### src/rtl/ws2812_pkg.sv
// Shared types and default constants for the multi-channel WS2812/SK6812 driver.
// Defaults target a 25 MHz clock driving 800 kHz strips.
package ws2812_pkg;

  // Per-channel serialiser state
  typedef enum logic [1:0] {
    ST_IDLE,
    ST_HIGH,
    ST_LOW,
    ST_LATCH
  } state_e;

  // Default bit timing in clk cycles at 25 MHz
  localparam int DEF_TBIT   = 31;
  localparam int DEF_T0H    = 10;
  localparam int DEF_T1H    = 20;
  localparam int DEF_TRESET = 1250;

  // Legal pixel widths: GRB (WS2812) and GRBW (SK6812)
  localparam int BPP_GRB  = 24;
  localparam int BPP_GRBW = 32;

endpackage

### src/rtl/ws2812_chan.sv
// One WS2812 output channel: pixel FIFO, bit-timing FSM and shift register.
// The FIFO is popped straight into the shifter, either from IDLE or at the
// end of the last bit of a pixel so consecutive pixels run without a gap.
module ws2812_chan
  import ws2812_pkg::*;
#(
  parameter int BPP    = BPP_GRB,
  parameter int DEPTH  = 8,
  parameter int TBIT   = DEF_TBIT,
  parameter int T0H    = DEF_T0H,
  parameter int T1H    = DEF_T1H,
  parameter int TRESET = DEF_TRESET
) (
  input  logic           clk,
  input  logic           reset,
  input  logic           wr_en_i,
  input  logic [BPP-1:0] pixel_i,
  input  logic           invert_i,
  output logic           full_o,
  output logic           empty_o,
  output logic           busy_o,
  output logic           ovf_o,
  output logic           dout_o
);

  localparam int AW   = $clog2(DEPTH);
  localparam int CNTW = AW + 1;
  localparam int CW   = $clog2(TRESET);
  localparam int BW   = $clog2(BPP);

  // FIFO storage and bookkeeping
  logic [BPP-1:0]  mem_q [DEPTH];
  logic [AW-1:0]   wr_ptr_q;
  logic [AW-1:0]   rd_ptr_q;
  logic [CNTW-1:0] count_q;
  logic [CNTW-1:0] count_d;
  logic            full_q;
  logic            empty_q;
  logic            ovf_q;
  logic            push;
  logic            pop;
  logic [BPP-1:0]  rd_data;

  // Serialiser state
  state_e          state_q;
  logic [CW-1:0]   cyc_q;
  logic [BW-1:0]   bitcnt_q;
  logic [BPP-1:0]  shift_q;
  logic            dout_q;
  logic [CW-1:0]   hi_last;
  logic            frame_end;

  // Full is judged before any pop in the same cycle, so a write to a full
  // FIFO is always dropped even if a pixel leaves at that edge.
  assign push    = wr_en_i && !full_q;
  assign rd_data = mem_q[rd_ptr_q];

  // Last cycle of the last bit of the current pixel
  assign frame_end = (state_q == ST_LOW) && (cyc_q == CW'(TBIT - 1)) && (bitcnt_q == '0);
  assign pop       = !empty_q && ((state_q == ST_IDLE) || frame_end);

  // Final cycle of the high phase depends on the bit being sent
  assign hi_last = shift_q[BPP-1] ? CW'(T1H - 1) : CW'(T0H - 1);

  // Occupancy after this cycle's push/pop
  always_comb begin
    count_d = count_q;
    case ({push, pop})
      2'b10:   count_d = count_q + CNTW'(1);
      2'b01:   count_d = count_q - CNTW'(1);
      default: count_d = count_q;
    endcase
  end

  // Pixel storage; no reset so it can map onto RAM
  always_ff @(posedge clk) begin
    if (push) begin
      mem_q[wr_ptr_q] <= pixel_i;
    end
  end

  // FIFO pointers and registered status flags
  always_ff @(posedge clk) begin
    if (!reset) begin
      wr_ptr_q <= '0;
      rd_ptr_q <= '0;
      count_q  <= '0;
      full_q   <= 1'b0;
      empty_q  <= 1'b1;
      ovf_q    <= 1'b0;
    end else begin
      if (push) begin
        wr_ptr_q <= wr_ptr_q + AW'(1);
      end
      if (pop) begin
        rd_ptr_q <= rd_ptr_q + AW'(1);
      end
      count_q <= count_d;
      full_q  <= (count_d == CNTW'(DEPTH));
      empty_q <= (count_d == '0);
      if (wr_en_i && full_q) begin
        ovf_q <= 1'b1;
      end
    end
  end

  // Bit-timing FSM; cyc_q is shared by the high, low and latch phases and
  // dout is registered from the current state, one cycle behind it.
  always_ff @(posedge clk) begin
    if (!reset) begin
      state_q  <= ST_IDLE;
      cyc_q    <= '0;
      bitcnt_q <= '0;
      shift_q  <= '0;
      dout_q   <= invert_i;
    end else begin
      dout_q <= (state_q == ST_HIGH) ^ invert_i;
      case (state_q)
        ST_IDLE: begin
          if (pop) begin
            shift_q  <= rd_data;
            bitcnt_q <= BW'(BPP - 1);
            cyc_q    <= '0;
            state_q  <= ST_HIGH;
          end
        end
        ST_HIGH: begin
          if (cyc_q == hi_last) begin
            state_q <= ST_LOW;
          end
          cyc_q <= cyc_q + CW'(1);
        end
        ST_LOW: begin
          if (cyc_q == CW'(TBIT - 1)) begin
            cyc_q <= '0;
            if (bitcnt_q != '0) begin
              shift_q  <= shift_q << 1;
              bitcnt_q <= bitcnt_q - BW'(1);
              state_q  <= ST_HIGH;
            end else if (pop) begin
              shift_q  <= rd_data;
              bitcnt_q <= BW'(BPP - 1);
              state_q  <= ST_HIGH;
            end else begin
              state_q <= ST_LATCH;
            end
          end else begin
            cyc_q <= cyc_q + CW'(1);
          end
        end
        ST_LATCH: begin
          if (cyc_q == CW'(TRESET - 1)) begin
            cyc_q   <= '0;
            state_q <= ST_IDLE;
          end else begin
            cyc_q <= cyc_q + CW'(1);
          end
        end
        default: begin
          state_q <= ST_IDLE;
          cyc_q   <= '0;
        end
      endcase
    end
  end

  assign full_o  = full_q;
  assign empty_o = empty_q;
  assign ovf_o   = ovf_q;
  assign busy_o  = (state_q != ST_IDLE);
  assign dout_o  = dout_q;

endmodule

### src/rtl/ws2812_multi.sv
// Multi-channel WS2812/SK6812 strip driver: decodes host writes onto
// CHANNELS independent serialisers and gathers their status and outputs.
// Optional feature macro WS2812_INVERT_EN adds a static per-channel
// 'invert' input that flips each serial output (including its idle level).
module ws2812_multi
  import ws2812_pkg::*;
#(
  parameter int CHANNELS = 4,
  parameter int BPP      = BPP_GRB,
  parameter int DEPTH    = 8,
  parameter int TBIT     = DEF_TBIT,
  parameter int T0H      = DEF_T0H,
  parameter int T1H      = DEF_T1H,
  parameter int TRESET   = DEF_TRESET
) (
  input  logic                clk,
  input  logic                reset,
  input  logic                wr_en,
  input  logic [2:0]          wr_chan,
  input  logic [31:0]         wr_data,
`ifdef WS2812_INVERT_EN
  input  logic [CHANNELS-1:0] invert,
`endif
  output logic [CHANNELS-1:0] full,
  output logic [CHANNELS-1:0] empty,
  output logic [CHANNELS-1:0] busy,
  output logic [CHANNELS-1:0] ovf,
  output logic [CHANNELS-1:0] dout
);

  logic [CHANNELS-1:0] invert_w;
  logic [BPP-1:0]      pixel;
  logic                unused_wr_data;

  // Pixels are left-aligned; low bits are ignored for 24-bit pixels
  assign pixel          = wr_data[31 -: BPP];
  assign unused_wr_data = ^wr_data;

`ifdef WS2812_INVERT_EN
  assign invert_w = invert;
`else
  assign invert_w = '0;
`endif

  // One serialiser per channel; channel numbers beyond CHANNELS match none
  for (genvar gi = 0; gi < CHANNELS; gi++) begin : g_chan
    logic chan_wr;
    assign chan_wr = wr_en && (wr_chan == 3'(gi));

    ws2812_chan #(
      .BPP    (BPP),
      .DEPTH  (DEPTH),
      .TBIT   (TBIT),
      .T0H    (T0H),
      .T1H    (T1H),
      .TRESET (TRESET)
    ) u_chan (
      .clk      (clk),
      .reset    (reset),
      .wr_en_i  (chan_wr),
      .pixel_i  (pixel),
      .invert_i (invert_w[gi]),
      .full_o   (full[gi]),
      .empty_o  (empty[gi]),
      .busy_o   (busy[gi]),
      .ovf_o    (ovf[gi]),
      .dout_o   (dout[gi])
    );
  end

endmodule

### config.mk
export PLATFORM = asap7
export DESIGN_NAME = ws2812_multi
export DESIGN_NICKNAME = d
export VERILOG_FILES = /design/src/rtl/ws2812_pkg.sv /design/src/rtl/ws2812_chan.sv /design/src/rtl/ws2812_multi.sv
export SDC_FILE = /design/constraint.sdc
export NUM_CORES = 1
export LEC_CHECK = 0
export BUFFER_PORTS_ARGS = -buffer_cell BUFx4_ASAP7_75t_R
export CORE_ASPECT_RATIO = 1.4
export CORE_MARGIN = 2.5
export CORE_UTILIZATION = 55
export CORNER = BC
export CTS_CLUSTER_DIAMETER = 50
export DETAILED_ROUTE_END_ITERATION = 10
export GPL_TIMING_DRIVEN = 1
export PLACE_DENSITY = 0.73
export SKIP_LAST_GASP = 1
export SYNTH_ARGS = -nofsm -noshare
export SYNTH_HDL_FRONTEND = slang
export SYNTH_SLANG_ARGS = --single-unit
### constraint.sdc
# times in ps, capacitances in fF
create_clock -name clk -period 380 [get_ports clk]
set_input_delay 0 -clock clk [delete_from_list [all_inputs] [get_ports clk]]
set_output_delay 0 -clock clk [all_outputs]
set_load 2 [all_outputs]
==> impl_results.md, run 1 <==
- FMAX: 3.327 GHz
- Number of core rows: approximately 150
- Clock Skews: 9.343 ps
- Post-detailed-placement cell area: 665.3 sq um
- Die footprint: 1609 sq um
- Max clock buf depth: 3
- Clock latency of the later-clocked register in the worst-skew pair: 81 ps
- Final count of negative-setup-slack endpoints: 0
- Number of port buffers: 49
- Parity-gate share of the synthesized area counting xor and xnor cells: 0.9558%
- Worst hold slack: approximately 0.39 ps
- Wire length of the first global-routing pass: 20.17 mm
- Placed insts: 5394
- Vias in the first global route: 38760
- Clock transition at the registers of the reported paths: 17 ps
- Type of the worst setup path: flip-flop to flip-flop
- Share of the clock period used by the worst path: 79.10%
- Crit-path slowest cell: DFFHQNx1
- Compound-gate portion of the synthesized area: 22.77%
- Number of nets produced by synthesis: 5396
- Fraction of the yosys area taken by sequential cells: 43.32%
- Deepest level of the CTS H-tree: 2
- Area growth, synth to finish: 2.690%
- Class of the most critical hold timing path: input port to flip-flop
- Total clock buffers created by CTS: between 40 and 50
- Remaining global-route overflow: 0
- M2 Wirelength: 5.140 mm
- Number of failing hold endpoints at the final stage: 0
- Portion of synthesized cell area occupied by the leading cell type: 43.32%
- Cell Chain, Critical Path: OR4x1, OR4x1, OA31x2, OA21x2, BUFx6f, NAND2x1, OA211x2
- Simple-gate portion of the synthesized area: 25.07%
- Cell variety after synth: 48
- M4 wire length: 1.122 mm
- Y dimension of the die: 46.47 um
- Setup TNS after final layout: 0 ps
- Buf+Inv Stages, Crit Path: 1
- Post-layout nets: 5214
- Area of the mapped netlist: around 680 sq um
- Worst Max-Slew Pin Slew: slightly below 200 ps
- Mean instance size in the synthesized netlist: ~0.13 sq um
- Area share of fa/ha/maj cells after synthesis: 0.1208%
- Fraction of power consumed by sequential logic: 42.8%
- Synth Warn #: 1
- GR Util M3: 20.51%
- Most frequently used cell type in the post-synthesis netlist: DFFHQNx1
- RD Place Congestion: between 0.5 and 0.6
- Data arrival time at the worst-slack endpoint: 367 ps
- Final wirelength: 13.07 mm
- Dpl ws: 84.19 ps
- Crit. End Element: flip-flop
- Async set-or-reset flop fraction in the synthesized netlist: 0%
- M2 track utilization from global routing: between 20 and 25%
- Leakage power: 457.6 nW
- Detail-routed via count per cell: 7.770
- Die span in x: 34.62 um
- Cell type contributing the most total cell area after synthesis: DFFHQNx1
- Pin count of the biggest net entering global routing: 94
- Post-layout util: 57.24%
- Per-cell routed wire length: approximately 2.3 um
- Largest cells by area after synthesis: DFFHQNx1 43%, AO21x1 12%, NOR2x1 10%
- Number of antenna repair diodes: 0
- Proportion of layout cells with a drive suffix above 1: 24.31%
- Count of pins over their slew limit: 0
- I/O Pins: 58
- Most used DFF post-synth: DFFHQNx1
- DR pass1 iterations: 4
- Result of the run: completed
- Crit path max-delay family: compound AO/OA/AOI/OAI gates
- Cell Count, Final, Fillers Out: 5588
- Drt initial violations: 1067
- Number of maximum-capacitance constraint violations: 0
- Peak VDD IR: 6778 uV
- Global-route layer with the greatest usage: M2
- Root buffer selected by CTS: BUFx8
- Unrepaired setup endpoints after global routing: no
- Overall power of the completed layout: 13.05 mW
- Combinational group share of total power: 35.9%
- Gate count of the mapped netlist: 5354
- Post-DP HPWL: between 7 and 8 mm
- Share of power burned in the clock network: between 20% and 30%
- Power density relative to cell area: 18810 nW/um^2
- Worst rel slew slack: 39.84%
- Switching share of power: 31.46%
- Number of nets with antenna violations after routing: 0
- Net switching power: 4.106 mW
- Length of routed M3 wiring: between 6 and 7 mm
- Critical path required time: ~450 ps
- Effective utilization at floorplan: between 50% and 60%
- M4 Track Usage GR: 1.247%
- Area inside the core boundary: 1212 sq um
- Final design area excluding fillers: 693.9 sq um
- Number of remaining DRC errors: 0
- CP Launch Type: flip-flop
- Synthesized flop and latch total: 1004
- Largest family of logic cells by synthesized area: simple AND/OR/NAND/NOR gates
- Maximum single-stage delay on the critical path: 53 ps
- Cell repeated most along the worst path: OR4x1
- Routed via count: 43420
- Beginning of the worst hold path: wr_data[9]
- Top cell types by occurrence after synthesis: 1004 x DFFHQNx1, 964 x AO21x1, 798 x NOR2x1, 429 x BUFx2, 401 x OA211x2
- Worst setup path start: g_chan[0].u_chan.cyc_q[3]$_SDFFE_PN0P_
- P_int: 8.944 mW
- Maximum net fanout on the critical path: 26
- Clock period minus worst slack: 300.6 ps
- Post-CTS setup-driven buffer insertion count: 0
- Reg-to-Reg Start: g_chan[0].u_chan.cyc_q[3]$_SDFFE_PN0P_
- Least setup slack across all paths after layout: just under 80 ps
- Clock tree from TritonCTS: built
- Number of clock sinks: roughly 1000
- Combined global-route utilization of all metal layers: 9.442%
path summary, 6_finish.rpt:
check | end | slack (ps) | cells after the start
hold reg to reg | flip-flop | 43 | 2
setup / recovery | g_chan[0].u_chan.shift_q[21]$_SDFFE_PN0P_ | 79 | 7
hold / removal | g_chan[0].u_chan.mem_q[6][1]$_DFFE_PP_ | 0.4 | 4
setup reg to reg | g_chan[0].u_chan.shift_q[21]$_SDFFE_PN0P_ | 79 | 7
sequential cells by signal, indices dropped and copies added (netlist names), 8 cells and up, named ones only:
register                cells
g_chan.u_chan.bitcnt_q     20
g_chan.u_chan.count_q      16
g_chan.u_chan.cyc_q        44
g_chan.u_chan.mem_q       768
g_chan.u_chan.rd_ptr_q     12
g_chan.u_chan.shift_q      96
g_chan.u_chan.state_q       8
g_chan.u_chan.wr_ptr_q     12
worst min-delay path, stage by stage:
cell	delay, ps
BUFx2	11
BUFx4	17
BUFx2	33
OA21x2	28
repair_timing:
action                                 CTS  global route
hold buffers                           109             0
gates resized for setup                  0             0
endpoints found under the hold margin  845             0
power by group through the flow:
| stage | Sequential, mW | Clock [mW] | Combinational (mW) |
|---|---|---|---|
| 2_1_floorplan | 5.64 | 0 | 4.35 |
| 3_3_place_gp | 5.72 | 0 | 4.61 |
| 3_5_place_dp | 5.72 | 0 | 4.64 |
| 4_1_cts | 5.59 | 2.81 | 4.67 |
| 5_1_grt | 5.61 | 2.91 | 4.88 |
| 6_report | 5.58 | 2.78 | 4.69 |
layout by cell type (no fill, tap or decap), types with 4 or more instances in the layout:
cell	Yosys	layout
NOR2x1	798	798
DFFHQNx1	1004	1000
OR5x1	7	7
BUFx6f	5	22
OA21x2	53	53
OAI21x1	49	49
AND3x1	118	118
BUFx2	429	116
AND5x1	14	14
BUFx8	0	5
AOI21x1	11	11
AND2x2	261	261
OA33x2	23	23
AND4x1	31	31
OR2x2	111	111
AO33x2	23	23
NAND2x1	343	343
NOR3x1	4	4
XNOR2x2	24	24
AO21x1	964	964
BUFx16f	0	44
BUFx12	0	9
AO32x1	5	5
INVx2	3	5
NOR2x2	4	4
OR3x1	196	196
OR4x1	12	12
INVx1	371	369
FAx1	4	4
INVx3	0	9
OA211x2	401	401
BUFx4	0	49
BUFx3	37	64
XOR2x2	13	13
cell type report:
cell class | instances | area (sq um)
clock inverters | 16 | 2.318
clock buffers | 69 | 18.39
multi-input cells | 3498 | 330.6
fillers | 6250 | 518.3
well taps | 381 | 11.11
flip-flops and latches | 1004 | 292.9
repair buffers | 245 | 22.19
inverters | 375 | 16.52
cell families (layout without fill, tap and decap cells):
| group | after synthesis | count (layout) |
|---|---|---|
| adders and majority gates | 4 | 4 |
| xor gates and xnor gates | 40 | 40 |
| DFF | 1004 | 1004 |
| AOI/OAI and AO/OA | 1547 | 1547 |
| buffers and inverters | 852 | 705 |
| and+or+nand+nor | 1907 | 1907 |
metal layers:
layer | part of all wire (%) | vias to the layer above
M2 | 39 | 23990
M3 | 51 | 1840
M7 | 0 | -
M1 | - | 17470
M4 | 8.6 | 130
M6 | 0 | 0
M5 | 1.6 | 0
(Power assumes the default switching activity.)
==> inputs of run 2 (changes only) <==
==> constraint.sdc (replaced) <==
# times in ps, capacitances in fF
create_clock -name clk -period 280 [get_ports clk]
set_input_delay 0 -clock clk [delete_from_list [all_inputs] [get_ports clk]]
set_output_delay 0 -clock clk [all_outputs]
set_load 2 [all_outputs]
==> impl_results.md, run 2 (synthesis gave the netlist of run 1 again) <==
- Result of the run: completed (unchanged)
- Reg2Reg Depth: 10 (was 7)
- Wire length of the first global-routing pass: 20.52 mm (was 20.17 mm)
- Setup TNS after final layout: 0 ps (unchanged)
- Die span in x: 34.62 um (unchanged)
- Number of antenna repair diodes: 0 (unchanged)
- Share of the clock period used by the worst path: 97.45% (was 79.10%)
- Net switching power: 5.626 mW (was 4.106 mW)
- Remaining global-route overflow: 0 (unchanged)
- Type of the worst setup path: flip-flop to flip-flop (unchanged)
- Register with the most flip-flops: g_chan.u_chan.mem_q (unchanged)
- Top library cells by usage in the layout, fill and taps aside: 999 x DFFHQNx1, 964 x AO21x1, 798 x NOR2x1 (was 1000 x DFFHQNx1, 964 x AO21x1, 798 x NOR2x1)
- Detail-routed via count per cell: 7.779 (was 7.770)
- P_int: 12.46 mW (was 8.944 mW)
- Critical path required time: 347 ps (was 447 ps)
- Cell Chain, Critical Path: AND5x1, AND4x1, AO21x1, AND2x4, FAx1, OR3x1, OAI22x1, XNOR2x2, AND2x2, AOI211x1 (was OR4x1, OR4x1, OA31x2, OA21x2, BUFx6f, NAND2x1, OA211x2)
- Class of the most critical hold timing path: input port to flip-flop (unchanged)
- Area inside the core boundary: 1212 sq um (unchanged)
- Post-DP HPWL: 7.963 mm (was 7.352 mm)
- Combinational group share of total power: 36.1% (was 35.9%)
- WHS Path Cells: 4 (unchanged)
- Peak VDD IR: 8467 uV (was 6778 uV)
- Storage element area: 292.9 sq um (about the same)
- Crit-path slowest cell: DFFHQNx1 (unchanged)
- Leakage power: 474.7 nW (was 457.6 nW)
- Deepest level of the CTS H-tree: 2 (unchanged)
- Number of port buffers: 49 (unchanged)
- Maximum net fanout on the critical path: 4 (was 26)
- Count of pins over their slew limit: 0 (unchanged)
- Global-route layer with the greatest usage: M2 (unchanged)
- Number of nets with antenna violations after routing: 0 (unchanged)
- Length of routed M3 wiring: 6.878 mm (was 6.599 mm)
- Final wirelength: 13.34 mm (was 13.07 mm)
- Clock latency of the later-clocked register in the worst-skew pair: 80 ps (was 81 ps)
- Post-layout nets: 5310 (was 5214)
- Die footprint: 1609 sq um (unchanged)
- Total clock buffers created by CTS: 48 (unchanged)
- Drt initial violations: 1122 (was 1067)
- Clock Skews: 9.679 ps (was 9.343 ps)
- Fraction of power consumed by sequential logic: 41.7% (was 42.8%)
- Per-cell routed wire length: 2.344 um (was 2.338 um)
- Worst rel slew slack: 53.90% (was 39.84%)
- CP Launch Type: flip-flop (unchanged)
- GR Util M3: 21.27% (was 20.51%)
- Clock period minus worst slack: 272.9 ps (was 300.6 ps)
- FMAX: 3.665 GHz (was 3.327 GHz)
- Effective utilization at floorplan: 55.74% (unchanged)
- Number of remaining DRC errors: 0 (unchanged)
- Leading cell type in the layout, fill and taps excluded: DFFHQNx1 (unchanged)
- I/O Pins: 58 (unchanged)
- Proportion of layout cells with a drive suffix above 1: 25.76% (was 24.31%)
- Power density relative to cell area: 25640 nW/um^2 (was 18810 nW/um^2)
- Pin count of the biggest net entering global routing: 77 (was 94)
- Area growth, synth to finish: 4.423% (was 2.690%)
- Max clock buf depth: 3 (unchanged)
- Switching share of power: 31.10% (was 31.46%)
- Routed via count: 44250 (was 43420)
- Final count of negative-setup-slack endpoints: 0 (unchanged)
- Largest register FFs: 768 (unchanged)
- Number of maximum-capacitance constraint violations: 0 (unchanged)
- Crit. End Element: flip-flop (unchanged)
- M4 Track Usage GR: 1.223% (was 1.247%)
- Combined global-route utilization of all metal layers: 9.605% (was 9.442%)
- Worst Max-Slew Pin Slew: 147.5 ps (was 192.5 ps)
- Worst hold slack: 5.081 ps (was 0.3896 ps)
- Data arrival time at the worst-slack endpoint: 340 ps (was 367 ps)
- M4 wire length: 1.102 mm (was 1.122 mm)
- Unrepaired setup endpoints after global routing: no (unchanged)
- Area of the multi-input gates: 330.8 sq um (was 330.6 sq um)
- Number of clock sinks: 1004 (unchanged)
- Root buffer selected by CTS: BUFx8 (unchanged)
- DR pass1 iterations: 4 (unchanged)
- Clock transition at the registers of the reported paths: 16 ps (was 17 ps)
- RD Place Congestion: 0.5630 (was 0.5508)
- Overall power of the completed layout: 18.09 mW (was 13.05 mW)
- M2 track utilization from global routing: 22.34% (was 22.42%)
- Vias in the first global route: 39550 (was 38760)
- M2 Wirelength: 5.138 mm (was 5.140 mm)
- Fillcell total: 6199 (was 6250)
- Maximum single-stage delay on the critical path: 46 ps (was 53 ps)
- Number of core rows: 152 (unchanged)
- Share of power burned in the clock network: 22.2% (was 21.3%)
- Top Registers: g_chan.u_chan.mem_q (768), g_chan.u_chan.shift_q (96), g_chan.u_chan.cyc_q (44) (unchanged)
- Clock tree from TritonCTS: built (unchanged)
- Number of failing hold endpoints at the final stage: 0 (unchanged)
- Y dimension of the die: 46.47 um (unchanged)
-- run 2: cell types whose count changed in the layout (fill, tap and decap cells not counted), moves of 2 or more --
cell          before  now
BUFx2            116  125
BUFx6f            22   47
AND2x2           261  259
AND2x4             2    4
INVx3              9    6
CKINVDCx5p33       3    0
BUFx4f             3    8
INVx6              0    2
BUFx3             64  122
BUFx24             2    8
-- run 2: what timing repair did --
action / CTS / global route
hold buffers: 119 / 0
setup endpoints to repair: 0 / 22
resized for setup: 0 / 1
setup buffers: 0 / 0
hold endpoints to repair: 837 / 0
-- run 2: path summary, 6_finish.rpt --
check | startpoint | end | slack (ps)
hold / removal | wr_data[29] | g_chan[0].u_chan.mem_q[7][21]$_DFFE_PP_ | 5
setup / recovery | g_chan[1].u_chan.bitcnt_q[1]$_SDFFE_PN0P_ | g_chan[1].u_chan.empty_o$_SDFF_PN1_ | 7
setup reg to reg | g_chan[1].u_chan.bitcnt_q[1]$_SDFFE_PN0P_ | g_chan[1].u_chan.empty_o$_SDFF_PN1_ | 7
hold reg to reg | g_chan[2].u_chan.rd_ptr_q[1]$_SDFFE_PN0P_ | flip-flop | 45
-- run 2: cell type report --
type / count / share of cell area (%)
sequential: 1004 / 41.50
tap: 381 / 1.574
timing repair buffer: 340 / 4.608
multi-input combinational: 3499 / 46.88
clock buffer: 77 / 2.926
inverter: 375 / 2.341
clock inverter: 12 / 0.1653
-- run 2: critical path: cells and delay by family (launching register included) --
| family | cells | cell delay [ps] |
|---|---|---|
| fa+ha+maj | 1 | 17 |
| compound gates | 3 | 43 |
| xor+xnor | 1 | 30 |
| flops | 1 | 46 |
| simple gates | 5 | 124 |
-- run 2: per-layer routing --
layer,vias up,share of wire [%]
M1,17660,-
M2,24530,39
M3,1912,52
M4,136,8.3
M5,2,1.5
M6,2,0
M7,-,0.10
-- run 2: per-stage QoR --
| step | util [%] | std cells | worst slack (ps) | instance area [sq um] |
|---|---|---|---|---|
| 2_1_floorplan | - | 5354 | -15.59 | 676.1 |
| 3_3_place_gp | 55.68 | 5479 | 5.347 | 675.0 |
| 3_5_place_dp | 55.68 | 5479 | 2.297 | 675.0 |
| 4_1_cts | 58.20 | 5687 | 2.333 | 705.5 |
| 5_1_grt | 58.21 | 5688 | 0.5584 | 705.6 |
| 6_report | 58.21 | 5688 | 7.138 | 705.6 |
-- run 2: power groups by stage --
stage / Clock (mW) / Combinational [mW] / Sequential [mW]
2_1_floorplan: 0 / 5.92 / 7.65
3_3_place_gp: 0 / 6.42 / 7.73
3_5_place_dp: 0 / 6.46 / 7.73
4_1_cts: 4.06 / 6.51 / 7.55
5_1_grt: 4.20 / 6.81 / 7.58
6_report: 4.02 / 6.53 / 7.54
==> inputs of run 3 (changes only) <==
--- a/config.mk
+++ b/config.mk
@@ -13,6 +13,7 @@
 export CTS_CLUSTER_DIAMETER = 50
 export DETAILED_ROUTE_END_ITERATION = 10
 export GPL_TIMING_DRIVEN = 1
+export MAX_ROUTING_LAYER = M5
 export PLACE_DENSITY = 0.73
 export SKIP_LAST_GASP = 1
 export SYNTH_ARGS = -nofsm -noshare
==> impl_results.md, run 3 (synthesis gave the netlist of run 1 again) <==
- Result of the run: completed (unchanged)
- Pin count of the biggest net entering global routing: 77 (unchanged)
- Worst setup slack for register-to-register paths: 5 ps (was 7 ps)
- Final design area excluding fillers: 703.7 sq um (was 705.6 sq um)
- Clock transition at the registers of the reported paths: 17 ps (was 16 ps)
- Drt initial violations: 1014 (was 1122)
- Number of port buffers: 49 (unchanged)
- Register with the most flip-flops: g_chan.u_chan.mem_q (unchanged)
- Beginning of the worst hold path: wr_data[14] (was wr_data[29])
- Post-detailed-placement cell area: 676.4 sq um (was 675.0 sq um)
- Post-layout nets: 5301 (was 5310)
- Maximum net fanout on the critical path: 76 (was 4)
- Number of remaining DRC errors: 0 (unchanged)
- Switching share of power: 31.15% (was 31.10%)
- Effective utilization at floorplan: 55.74% (unchanged)
- Area inside the core boundary: 1212 sq um (unchanged)
- WHS Path Cells: 4 (unchanged)
- Number of clock sinks: 1004 (unchanged)
- Detail-routed via count per cell: 7.706 (was 7.779)
- Final wirelength: 13.33 mm (was 13.34 mm)
- Final count of negative-setup-slack endpoints: 0 (unchanged)
- Dpl ws: 5.365 ps (was 2.297 ps)
- FMAX: 3.635 GHz (was 3.665 GHz)
- Root buffer selected by CTS: BUFx8 (unchanged)
- Number of maximum-capacitance constraint violations: 0 (unchanged)
- Leakage power: 473.2 nW (was 474.7 nW)
- Number of antenna repair diodes: 0 (unchanged)
- DR pass1 iterations: 4 (unchanged)
- Least setup slack across all paths after layout: 4.863 ps (was 7.138 ps)
- Worst Max-Slew Pin Slew: 168.4 ps (was 147.5 ps)
- Deepest level of the CTS H-tree: 2 (unchanged)
- P_int: 12.30 mW (was 12.46 mW)
- Die footprint: 1609 sq um (unchanged)
- Data arrival time at the worst-slack endpoint: 351 ps (was 340 ps)
- Critical path required time: 356 ps (was 347 ps)
- Setup TNS after final layout: 0 ps (unchanged)
- Remaining global-route overflow: 0 (unchanged)
- Routed via count: 43720 (was 44250)
- Top library cells by usage in the layout, fill and taps aside: 999 x DFFHQNx1, 964 x AO21x1, 798 x NOR2x1 (unchanged)
- Number of failing hold endpoints at the final stage: 0 (unchanged)
- Clock latency of the later-clocked register in the worst-skew pair: 83 ps (was 80 ps)
- Clock Skews: 12.46 ps (was 9.679 ps)
- Fraction of power consumed by sequential logic: 42.2% (was 41.7%)
- Power density relative to cell area: 25390 nW/um^2 (was 25640 nW/um^2)
- Top Registers: g_chan.u_chan.mem_q (768), g_chan.u_chan.shift_q (96), g_chan.u_chan.cyc_q (44) (unchanged)
- Worst rel slew slack: 47.36% (was 53.90%)
- Combined global-route utilization of all metal layers: 12.60% (was 9.605%)
- Endpoint of the worst register-to-register path: g_chan[1].u_chan.shift_q[9]$_SDFFE_PN0P_ (was g_chan[1].u_chan.empty_o$_SDFF_PN1_)
- Class of the most critical hold timing path: input port to flip-flop (unchanged)
- Unrepaired setup endpoints after global routing: yes (was no)
- Share of power burned in the clock network: 21.2% (was 22.2%)
- Per-cell routed wire length: 2.350 um (was 2.344 um)
- Crit. End Element: flip-flop (unchanged)
- Post-CTS setup-driven buffer insertion count: 0 (unchanged)
- CP Launch Type: flip-flop (unchanged)
- Combinational group share of total power: 36.7% (was 36.1%)
- Worst hold slack: 1.340 ps (was 5.081 ps)
- Number of instances resized during post-cts repair: 0 (unchanged)
- Number of nets with antenna violations after routing: 0 (unchanged)
- Max clock buf depth: 3 (unchanged)
- Post-DP HPWL: 7.908 mm (was 7.963 mm)
- RD Place Congestion: 0.6030 (was 0.5630)
- Number of core rows: 152 (unchanged)
- Net switching power: 5.567 mW (was 5.626 mW)
- Wire length of the first global-routing pass: 20.70 mm (was 20.52 mm)
- Largest register FFs: 768 (unchanged)
- Y dimension of the die: 46.47 um (unchanged)
- Vias in the first global route: 39710 (was 39550)
- Share of the clock period used by the worst path: 98.26% (was 97.45%)
- Total clock buffers created by CTS: 48 (unchanged)
- Clock tree from TritonCTS: built (unchanged)
- Area growth, synth to finish: 4.140% (was 4.423%)
- Count of pins over their slew limit: 0 (unchanged)
- Reg2Reg Depth: 6 (was 10)
- Proportion of layout cells with a drive suffix above 1: 25.55% (was 25.76%)
- Type of the worst setup path: flip-flop to flip-flop (unchanged)
- Leading cell type in the layout, fill and taps excluded: DFFHQNx1 (unchanged)
- Clock period minus worst slack: 275.1 ps (was 272.9 ps)
- I/O Pins: 58 (unchanged)
- Die span in x: 34.62 um (unchanged)
- Capture endpoint of the worst hold path: g_chan[0].u_chan.mem_q[5][6]$_DFFE_PP_ (was g_chan[0].u_chan.mem_q[7][21]$_DFFE_PP_)
- Peak VDD IR: 10490 uV (was 8467 uV)
==> run 3: changes by cell type in the layout (fill, tap and decap cells not counted), sizes merged <==
cell  previous run  this run
BUF            417       407
INV            387       383
NOR2           803       802
==> run 3: worst max-delay path: stages, from the launching register on <==
cell and delay (ps):
DFFHQNx3 58, BUFx24 28, OA211x2 52, OR3x1 24
AND3x1 14, OR3x1 19, OA211x2 25
==> run 3: final cells by class <==
class | count | area (sq um)
multi-input combinational | 3498 | 330.7
clock inverter | 8 | 0.6561
tap | 381 | 11.11
fill | 6299 | 508.5
clock buffer | 75 | 19.20
inverter | 375 | 16.52
timing repair buffer | 332 | 32.70
sequential | 1004 | 292.9
==> run 3: power by group through the flow <==
stage / combinational, mW / clock (mW) / sequential [mW]
2_1_floorplan: 5.92 / 0 / 7.65
3_3_place_gp: 6.45 / 0 / 7.73
3_5_place_dp: 6.49 / 0 / 7.73
4_1_cts: 6.54 / 3.81 / 7.54
5_1_grt: 6.82 / 3.95 / 7.58
6_report: 6.55 / 3.78 / 7.53
==> run 3: timing repair <==
item	CTS	global route
endpoints found under the hold margin	867	0
hold buffers	102	0
setup endpoints to repair	0	3
==> run 3: routing by layer <==
layer	wire length (um)	part of all wire, %	global-route usage (%)	up-vias
M7	0	0	-	-
M6	0	0	-	0
M5	212	1.6	1.253	0
M4	1003	7.5	1.194	133
M3	6886	52	21.51	1757
M2	5227	39	22.49	24190
M1	-	-	-	17640
==> run 3: how the worst max path moves through the flow <==
stage,from,to,cells after the start
floorplan,g_chan[2].u_chan.cyc_q[5]$_SDFFE_PN0P_,g_chan[2].u_chan.full_o$_SDFF_PN0_,11
global placement,g_chan[1].u_chan.bitcnt_q[3]$_SDFFE_PN0P_,g_chan[1].u_chan.shift_q[9]$_SDFFE_PN0P_,7
detailed placement,g_chan[1].u_chan.bitcnt_q[3]$_SDFFE_PN0P_,g_chan[1].u_chan.shift_q[17]$_SDFFE_PN0P_,7
CTS,g_chan[1].u_chan.bitcnt_q[3]$_SDFFE_PN0P_,g_chan[1].u_chan.shift_q[16]$_SDFFE_PN0P_,7
global route,g_chan[1].u_chan.bitcnt_q[3]$_SDFFE_PN0P_,g_chan[1].u_chan.shift_q[2]$_SDFFE_PN0P_,7
finish,flip-flop,g_chan[1].u_chan.shift_q[9]$_SDFFE_PN0P_,6
==> run 3: metrics by stage <==
| step | utilization, % | power, mW | std cells |
|---|---|---|---|
| floorplan | - | 13.57 | 5354 |
| global placement | 55.80 | 14.18 | 5488 |
| detailed placement | 55.80 | 14.21 | 5488 |
| CTS | 58.05 | 17.90 | 5673 |
| global route | 58.05 | 18.35 | 5673 |
| finish | 58.05 | 17.87 | 5673 |
